## config.mk

```make
export PLATFORM = ihp-sg13g2
export DESIGN_NAME = rr_arbiter8
export DESIGN_NICKNAME = d
export VERILOG_FILES = /design/src/rtl/rr_arbiter8_pkg.sv /design/src/rtl/rr_pick8.sv /design/src/rtl/rr_arbiter8.sv
export SDC_FILE = /design/constraint.sdc
export NUM_CORES = 1
export LEC_CHECK = 0
export BUFFER_PORTS_ARGS = -buffer_cell sg13g2_buf_2
export CORE_MARGIN = 30
export CORE_UTILIZATION = 57
export DETAILED_ROUTE_END_ITERATION = 10
export PLACE_DENSITY = 0.86
export SYNTH_ARGS = -nofsm -noshare
export SYNTH_HDL_FRONTEND = slang
export SYNTH_SLANG_ARGS = --single-unit
```

## constraint.sdc

```tcl
create_clock -name clk -period 1.5 [get_ports clk]
set_clock_uncertainty 0.15 [all_clocks]
set_input_delay 0.3 -clock clk [delete_from_list [all_inputs] [get_ports clk]]
set_output_delay 0.3 -clock clk [all_outputs]
set_load 0.01 [all_outputs]
```

## src/rtl/rr_arbiter8_pkg.sv

```systemverilog
// Shared definitions for the 8-way round-robin arbiter and its downstream
// 8-to-3 one-hot encoder.
package rr_arbiter8_pkg;

  localparam int NREQ = 8;

  typedef enum logic {
    IDLE = 1'b0,
    BUSY = 1'b1
  } state_t;

  // Index of the set bit in a one-hot vector; zero when the vector is empty.
  function automatic logic [2:0] onehot_to_idx(input logic [NREQ-1:0] oh);
    logic [2:0] idx;
    idx = 3'd0;
    for (int i = 0; i < NREQ; i++) begin
      if (oh[i]) idx = 3'(i);
    end
    return idx;
  endfunction

endpackage

```

## src/rtl/rr_pick8.sv

```systemverilog
// Combinational round-robin pick: the first requester at or above ptr,
// wrapping 7->0, returned one-hot.
module rr_pick8
  import rr_arbiter8_pkg::*;
(
  input  logic [NREQ-1:0] req,
  input  logic [2:0]      ptr,
  output logic [NREQ-1:0] pick
);

  logic [NREQ-1:0]   mask;
  logic [2*NREQ-1:0] dbl;
  logic [2*NREQ-1:0] lowest;

  // Lower half keeps only requesters at/above ptr; the upper half supplies
  // the wrapped candidates, so the lowest set bit of the pair is the winner.
  always_comb begin
    mask   = ~((NREQ'(1) << ptr) - NREQ'(1));
    dbl    = {req, req & mask};
    lowest = dbl & (-dbl);
    pick   = lowest[NREQ-1:0] | lowest[2*NREQ-1:NREQ];
  end

endmodule

```

## src/rtl/rr_arbiter8.sv

```systemverilog
// Eight-requester round-robin arbiter with registered one-hot-or-zero grant,
// owner release and bounded hold time.
module rr_arbiter8
  import rr_arbiter8_pkg::*;
#(
  parameter int MAX_HOLD = 16
) (
  input  logic            clk,
  input  logic            rst_n,
  input  logic [NREQ-1:0] req,
  input  logic            release_pulse,
  output logic [NREQ-1:0] grant,
  output logic            grant_valid,
  output logic            timeout
);

  localparam int CNT_W = (MAX_HOLD > 0) ? $clog2(MAX_HOLD + 1) : 1;
  localparam logic [CNT_W-1:0] CNT_LAST = CNT_W'((MAX_HOLD > 0) ? MAX_HOLD - 1 : 0);

  state_t          state, state_next;
  logic [2:0]      ptr, ptr_next;
  logic [CNT_W-1:0] cnt, cnt_next;
  logic [NREQ-1:0] grant_next;
  logic [NREQ-1:0] pick;
  logic            timeout_next;
  logic            hold_expired;

  rr_pick8 u_pick (
    .req  (req),
    .ptr  (ptr),
    .pick (pick)
  );

  always_comb begin
    state_next   = state;
    ptr_next     = ptr;
    cnt_next     = cnt;
    grant_next   = grant;
    timeout_next = 1'b0;
    hold_expired = (MAX_HOLD != 0) && (cnt == CNT_LAST);
    case (state)
      IDLE: begin
        grant_next = '0;
        if (req != '0) begin
          grant_next = pick;
          cnt_next   = '0;
          state_next = BUSY;
        end
      end
      BUSY: begin
        // Release wins over a coincident expiry, so no timeout pulse then.
        if (release_pulse || hold_expired) begin
          grant_next   = '0;
          state_next   = IDLE;
          ptr_next     = onehot_to_idx(grant) + 3'd1;
          timeout_next = !release_pulse;
        end else if (cnt != '1) begin
          cnt_next = cnt + CNT_W'(1);
        end
      end
      default: state_next = IDLE;
    endcase
  end

  always_ff @(posedge clk or negedge rst_n) begin
    if (!rst_n) begin
      state       <= IDLE;
      ptr         <= 3'd0;
      cnt         <= '0;
      grant       <= '0;
      grant_valid <= 1'b0;
      timeout     <= 1'b0;
    end else begin
      state       <= state_next;
      ptr         <= ptr_next;
      cnt         <= cnt_next;
      grant       <= grant_next;
      grant_valid <= |grant_next;
      timeout     <= timeout_next;
    end
  end

endmodule

```

# Yosys cells after proc, flatten, opt, wreduce, memory -nomap -nowiden
# Cells that the tools add are included.
# op_classes
eq_ne,5
n_reduce_logical,6
n_mux,21
bitwise_logic,5
shifts,1
add_sub_neg,4
# op_table
operator,n
$mux W3,8
$and A16 B16 Y16,1
$mux W8,2
$neg A16 Y16,1
$pmux W8 S2,1
$mux W5,3
$pmux W5 S2,1
$and A8 B8 Y8,1
$not A8 Y8,1
$or A8 B8 Y8,1
$reduce_bool A8 Y1,1
$reduce_or A8 Y1,1
$shl A1 B3 Y8 const A,1
$sub A8 B2 Y8 const B,1
$add A5 B1 Y5 const B,1
$eq A5 B4 Y1 const B,1
$mux W1,5
$ne A5 B5 Y1 const B,1
$ne A2 B2 Y1 const B,2
$add A3 B1 Y3 const B,1
$reduce_and A3 Y1,1
$ne A2 B1 Y1 const B,1
$pmux W1 S2,1
$reduce_and A2 Y1,1
other kinds (3),3
# totals
in_bits,11
word_cells,48
reg_bits,19

# Depth between registers and ports, before layout
# Gate-level depths: netlist (run 1).
# depth
word_depth,10
ltp_mapped,7

# Hierarchy
# Synthesis (run 1) repeated with hierarchy kept, for this count alone.
# hier_totals
hier_cells,152
hier_area_um2,2327.6
# modules_own_cells
mod,seq_area_each_um2,area_each_um2,cells_per_inst,instances
rr_arbiter8,930.8,1658.1,90,1
rr_pick8,0.0,669.5,62,1

# Worst setup path after synthesis (run 1)
# No wires, ideal clock.
# synth_path
kind,input to register
startpoint,in req[0]
endpoint,reg grant_valid
t_required_ps,1218
stages,7
setup_ps,132
arrival_ps,1061
path_buffers,1
setup_slack_ps,157
path_cell_list,buf_16 > nand2b_1 > a21oi_2 > a221oi_1 > a221oi_1 > and4_1 > nand4_1
# synth_between
elab_chain_cells,7
word_cells_on_any_way,8
classes_between,add/sub: 1; mux: 2; bitwise: 3; reduce/logical: 2
# synth_rtl
item,line_no,text
from (decl),rr_arbiter8.sv:10,"input logic [NREQ-1:0] req,"
$and A8 B8 Y8,rr_pick8.sv:19,"dbl = {req, req & mask};"
$neg A16 Y16,rr_pick8.sv:20,lowest = dbl & (-dbl);
$and A16 B16 Y16,rr_pick8.sv:20,
$or A8 B8 Y8,rr_pick8.sv:21,pick = lowest[NREQ-1:0] | lowest[2*NREQ-1:NREQ];
$mux W8 *,rr_arbiter8.sv:44,if (req != '0) begin
$pmux W8 S2 *,rr_arbiter8.sv:41,case (state)
$reduce_or A8 Y1 *,rr_arbiter8.sv:78,grant_valid <= |grant_next;
to (signal assigned),rr_arbiter8.sv:78,
to (decl),rr_arbiter8.sv:13,"output logic grant_valid,"
# Every way passes the cells marked *; elsewhere a longest branch is shown, timed or not.
# A chain may end at the register's enable or synchronous reset.

# Worst setup path in the final report (run 1)
# layout_path
startpoint,reg ptr[0]
endpoint,reg grant_valid
# layout_between
elab_chain_cells,10
# layout_rtl
item,line_no,text
from (decl),rr_arbiter8.sv:21,"logic [2:0] ptr, ptr_next;"
from (signal assigned),rr_arbiter8.sv:75,ptr <= ptr_next;
$shl A1 B3 Y8 *,rr_pick8.sv:18,mask = ~((NREQ'(1) << ptr) - NREQ'(1));
$sub A8 B2 Y8 *,rr_pick8.sv:18,
$not A8 Y8 *,rr_pick8.sv:18,
$and A8 B8 Y8 *,rr_pick8.sv:19,
$neg A16 Y16,rr_pick8.sv:20,
$and A16 B16 Y16 *,rr_pick8.sv:20,
$or A8 B8 Y8 *,rr_pick8.sv:21,
$mux W8 *,rr_arbiter8.sv:44,
$pmux W8 S2 *,rr_arbiter8.sv:41,
$reduce_or A8 Y1 *,rr_arbiter8.sv:78,
# Marked as above.

==> results of run 1 <==
flip-flops by register name (all words and copies together), names as in the netlist:
register	count
grant_valid	1
state	1
grant	8
ptr	3
cnt	5
timeout	1
worst max-delay path: stages, from the launching register on:
cell and delay, ns:
dfrbpq_1 0.25, nor2_2 0.10, a21o_1 0.15, a221oi_1 0.11, a221oi_1 0.22, and4_1 0.18
nand4_1 0.12
layout make-up:
class / count / area, sq um
fillers: 211 / 1290
multi-input cells: 119 / 1160
flip-flops and latches: 19 / 936
repair buffers: 35 / 298
inverters: 14 / 76.2
clock buffers: 5 / 45.4
clock inverters: 1 / 5.44
timing repair:
action / 4_1_cts / 5_1_grt
resized for setup: 0 / 4
hold endpoints to repair: 0 / 0
hold buffers: 0 / 0
setup buffers: 0 / 2
setup endpoints to repair: 0 / 1
worst max path at each step:
stage                 from  slack [ns]     endpoint
global route        cnt[3]      0.0004  grant_valid
CTS                 ptr[1]        0.01  grant_valid
finish              ptr[0]        0.08  grant_valid
detailed placement  req[0]      -0.005  grant_valid
global placement    req[0]        0.04  grant_valid
floorplan           req[0]        0.16  grant_valid
layout by cell type (no fill, tap or decap), types with 2 or more instances in the layout:
master	n
nor3_1	5
nand3_1	4
nand2_1	16
nor2_2	4
a221oi_1	4
inv_1	15
o21ai_1	15
a21oi_1	14
dfrbpq_2	3
a21o_1	6
or2_1	4
buf_2	25
nor4_1	3
dfrbpq_1	16
and4_1	4
a22oi_1	2
nand4_1	7
nor2_1	16
nand2b_1	4
nor2b_1	3
and3_1	2
nand3b_1	2
buf_1	14
cells by family (layout without fill, tap and decap cells):
family | Yosys count | after routing | synth area share [%]
compound gates | 42 | 42 | 18.9
buf+inv | 19 | 55 | 9.25
flops | 19 | 19 | 40.6
mux | 2 | 2 | 1.66
simple gates | 75 | 75 | 29.6
power by group through the flow:
| stage | clock network, uW | registers, uW | logic [uW] |
|---|---|---|---|
| floorplan | 0 | 961 | 461 |
| global placement | 0 | 985 | 570 |
| detailed placement | 0 | 989 | 592 |
| CTS | 172 | 977 | 595 |
| global route | 193 | 995 | 671 |
| finish | 168 | 983 | 605 |
routing by layer:
layer	vias to the layer above	global-route usage, %	share of wire, %
Metal1	643	-	-
Metal2	586	10.7	49
Metal3	68	6.44	44
Metal4	0	0	7.1
Metal5	-	0	0
stage by stage:
stage / util, % / total power (uW)
2_1_floorplan: - / 1420
6_report: 66.2 / 1760
3_5_place_dp: 64.2 / 1580
3_3_place_gp: 64.2 / 1560
4_1_cts: 65.6 / 1740
5_1_grt: 66.2 / 1860
==> impl_metrics.ini, run 1 <==
[clock_network]
clk_latency_ns = 0.18
cts.sinks = 19
cts_tree = built
cts_max_level = 2
clock-root-buffer = buf_2
clkTransAtPathRegs_ns = 0.05
clockBufferDepth = 2
cts_buffers = 5

[floorplanning]
die_y_um = 123
rows = 16
taps = 0
start_util_pct = 60.4
ios = 21
fp.coreArea_sq_um = 3800
die_area_sq_um = 15200
die_x_um = 123

[placed_design]
port-buffer-count = 20
gp_congestion = 0.492
post-place-ws_ns = -0.00494
dp_cells = 185
dp_hpwl_um = 3920
placed_area_sq_um = 2440

[timing]
period_needed_ns = 1.42
tns_ns = 0
hold_violations = 0
rsz0062_at_grt = no
setup-violations-final = 0
max_freq_mhz = 704
whs_ns = 0.141
drv_slew = 0
drv_fanout = 0
worstMarginPinSlew_ns = 0.277
min_period_over_period_pct = 94.7
slew_headroom_pct = 89.0
fin_ws_ns = 0.0790

[synth]
synthCells = 157
syn_nets = 168
synth_warnings = 1
yosysUniqueCellTypes = 28
synth_area_sq_um = 2300
synth.avg_cell_area_sq_um = 14.6
synthTopCellsByCount = dfrbpq_1, nor2_1, nand2_1, o21ai_1
yosysTopAreaCell = dfrbpq_1
synthTopCellsByArea = dfrbpq_1, o21ai_1, a21oi_1
yosys_most_used_dff = dfrbpq_1
synth_seq_cells = 19
ys_seq_area_share_pct = 40.6
yosys.area.top_type_share_pct = 40.6
yosysMostFrequentCell = dfrbpq_1

[detailed_routing]
via_count = 1297
wl_um = 4780
drtAntennaViolNets = 0
wl_per_cell_um = 24.8
drcViolationCount = 0
wl_metal2_um = 2350
dr.pass1.iters = 4
routed_via_density = 6.72
wl_metal4_um = 341
drtIter0Drc = 146
wl_metal3_um = 2090

[critical_path]
required_ns = 1.39
rrSetupSlack_ns = 0.08
arrival_ns = 1.31
critical_path_class = flop to flop
end_kind = flop
r2r-end = grant_valid
start_kind = flop
worstRegToRegCells = 6
r2r-start = ptr[0]
crit_fanout = 6

[grt]
antenna_found_initial = 0
grt_pass1_wl_um = 7500
grt_overflow_total = 0
grt_usage_pct = 4.16
grt_max_degree = 9
grt_pass1_vias = 1244

[pwr]
intPower_uw = 1200
peakVddDrop_mv = 4.55
seq_power_share_pct = 56.0
p_clk_share_pct = 9.6
switching_share_pct = 31.4
powerDensity_nw_per_um2 = 698
p_leak_uw = 0.0913
power.switching_uw = 552
p_comb_share_pct = 34.5

[final_layout]
syn_to_final_growth_pct = 9.64
diodes = 0
fin_cells = 193
final_layout_size_suffix_gt1_share_pct = 18.1
layout.nets = 205
fin_area_sq_um = 2520

[worst_hold_path]
hold-path-endpoint = timeout
min_path_cells = 1
hp-class = flop to flop
hp-start = cnt[4]

[status]
outcome = completed

[job]
maxCapViolations = 0
No activity file was read; power rests on OpenSTA's default activity.
==> run 2, diff against run 1 <==
--- a/config.mk
+++ b/config.mk
@@ -5,11 +5,11 @@
 export SDC_FILE = /design/constraint.sdc
 export NUM_CORES = 1
 export LEC_CHECK = 0
-export BUFFER_PORTS_ARGS = -buffer_cell sg13g2_buf_2
-export CORE_MARGIN = 30
-export CORE_UTILIZATION = 57
+export CORE_AREA = 18 18 81 84
 export DETAILED_ROUTE_END_ITERATION = 10
-export PLACE_DENSITY = 0.86
+export DIE_AREA = 0 0 99 102
+export DONT_BUFFER_PORTS = 1
+export PLACE_DENSITY = 0.82
 export SYNTH_ARGS = -nofsm -noshare
 export SYNTH_HDL_FRONTEND = slang
 export SYNTH_SLANG_ARGS = --single-unit
==> run 2 against run 1 <==
Register-to-register slack barely moved; first-iteration DRC count rose by 27%; total power is 2.7% lower; combinational power shrank 14%; critical path type unchanged; critical endpoint unchanged; highest routed layer unchanged.
==> impl_metrics.ini, run 2 (same netlist as run 1, synthesis figures left out) <==
[final_layout]
final_cell_mix = nor2_1, dfrbpq_1, nand2_1
syn_to_final_growth_pct = 0.316
final_layout_size_suffix_gt1_share_pct = 8.88
fin_area_sq_um = 2300
largest_reg_flops = 8
layout.nets = 181
diodes = 0
reg_top3 = grant: 8 flops, cnt: 5 flops, ptr: 3 flops
top_register = grant

[clock_network]
cts_max_level = 2
clkTransAtPathRegs_ns = 0.07
clockBufferDepth = 2
cts.sinks = 19
cts_buffers = 5
clk_latency_ns = 0.20
cts_tree = built
clock-root-buffer = buf_2

[placed_design]
gp_congestion = 0.473
placed_area_sq_um = 2220
port-buffer-count = 0
dp_hpwl_um = 3700

[status]
outcome = completed

[timing]
worstMarginPinSlew_ns = 0.345
tns_ns = 0
rsz0062_at_grt = no
drv_fanout = 0
slew_headroom_pct = 86.2
period_needed_ns = 1.44
setup-violations-final = 0
drv_slew = 0
min_period_over_period_pct = 95.7
hold_violations = 0
max_freq_mhz = 696

[critical_path]
end_kind = flop
max_stage_delay_ns = 0.24
worstRegToRegCells = 7
arrival_ns = 1.35
r2r-end = grant_valid
crit_path_end = grant_valid
start_kind = flop
r2r-start = ptr[1]
slowest_stage = dfrbpq_2
required_ns = 1.41
startpoint = ptr[1]
rrSetupSlack_ns = 0.06
crit_fanout = 7
cp_cell_sequence = buf_2, and2_1, nand2b_1, inv_1, a221oi_1, and4_1, nand4_1
critical_path_class = flop to flop

[floorplanning]
die_x_um = 99
fp.coreArea_sq_um = 4010
die_area_sq_um = 10100
taps = 0
rows = 17
start_util_pct = 57.2
die_y_um = 102
ios = 21

[detailed_routing]
routed_via_density = 7.59
wl_metal4_um = 485
wl_um = 4720
dr.pass1.iters = 4
wl_metal3_um = 1850
drtIter0Drc = 185
drcViolationCount = 0
wl_metal2_um = 2390
wl_per_cell_um = 27.9
drtAntennaViolNets = 0
via_count = 1283

[grt]
grt_max_degree = 20
grt_pass1_wl_um = 7680
grt_usage_pct = 6.93
grt_overflow_total = 0
antenna_found_initial = 0
grt_pass1_vias = 1156

[job]
maxCapViolations = 0

[pwr]
p_comb_share_pct = 30.6
intPower_uw = 1160
p_leak_uw = 0.117
powerDensity_nw_per_um2 = 742
peakVddDrop_mv = 11.4
switching_share_pct = 32.1
p_clk_share_pct = 10.7
seq_power_share_pct = 58.7
power.switching_uw = 548

[worst_hold_path]
hp-class = primary input to asynchronous set/reset pin
## run 2: worst min path at each step
stage | start | to | depth (start not counted)
floorplan | cnt[4] | timeout | 1
finish | rst_n | state | 0
detailed placement | cnt[4] | timeout | 1
global placement | cnt[4] | timeout | 1
global route | rst_n | cnt[4] | 0
CTS | rst_n | state | 0
## run 2: per-stage QoR
step                hold slack, ns  util (%)  power [uW]  std cells  worst slack (ns)
floorplan                    0.111         -        1420        157             0.157
global placement             0.130      55.3        1490        160            0.0865
detailed placement           0.132      55.3        1510        160            0.0655
CTS                         0.0475      56.6        1690        166            0.0383
global route                0.0229      57.4        1810        169           0.00589
finish                      0.0452      57.4        1710        169            0.0642
## run 2: routing by layer
layer,GRT usage [%],vias up,part of all wire (%)
Metal5,0,-,0
Metal4,0.235,0,10
Metal3,9.44,104,39
Metal2,19.0,586,51
Metal1,-,593,-
## run 2: power groups by stage
stage | clock network, uW | logic [uW] | registers, uW
after floorplan | 0 | 461 | 961
after global placement | 0 | 477 | 1010
after CTS | 187 | 499 | 1000
final | 183 | 523 | 1000
after detailed placement | 0 | 497 | 1010
after global routing | 210 | 581 | 1020
## run 2: repair_timing
item                       4_1_cts  5_1_grt
setup buffers                    0        3
hold buffers                     0        0
gates resized for setup          0        4
setup endpoints to repair        0        3
## run 2: area by class of cell
| cell class | instances | area, sq um |
|---|---|---|
| Fill cell | 219 | 1710 |
| Inverter | 14 | 76.2 |
| Clock buffer | 5 | 45.4 |
| Clock inverter | 1 | 5.44 |
| Timing Repair Buffer | 11 | 83.5 |
| Multi-Input combinational cell | 119 | 1160 |
| Sequential cell | 19 | 934 |
## run 2: critical path: cells and delay by family, from the launching register on
| kind | cells | cell delay (ns) |
|---|---|---|
| AOI/OAI and AO/OA | 1 | 0.21 |
| DFF | 1 | 0.24 |
| buffers and inverters | 2 | 0.16 |
| and+or+nand+nor | 4 | 0.54 |
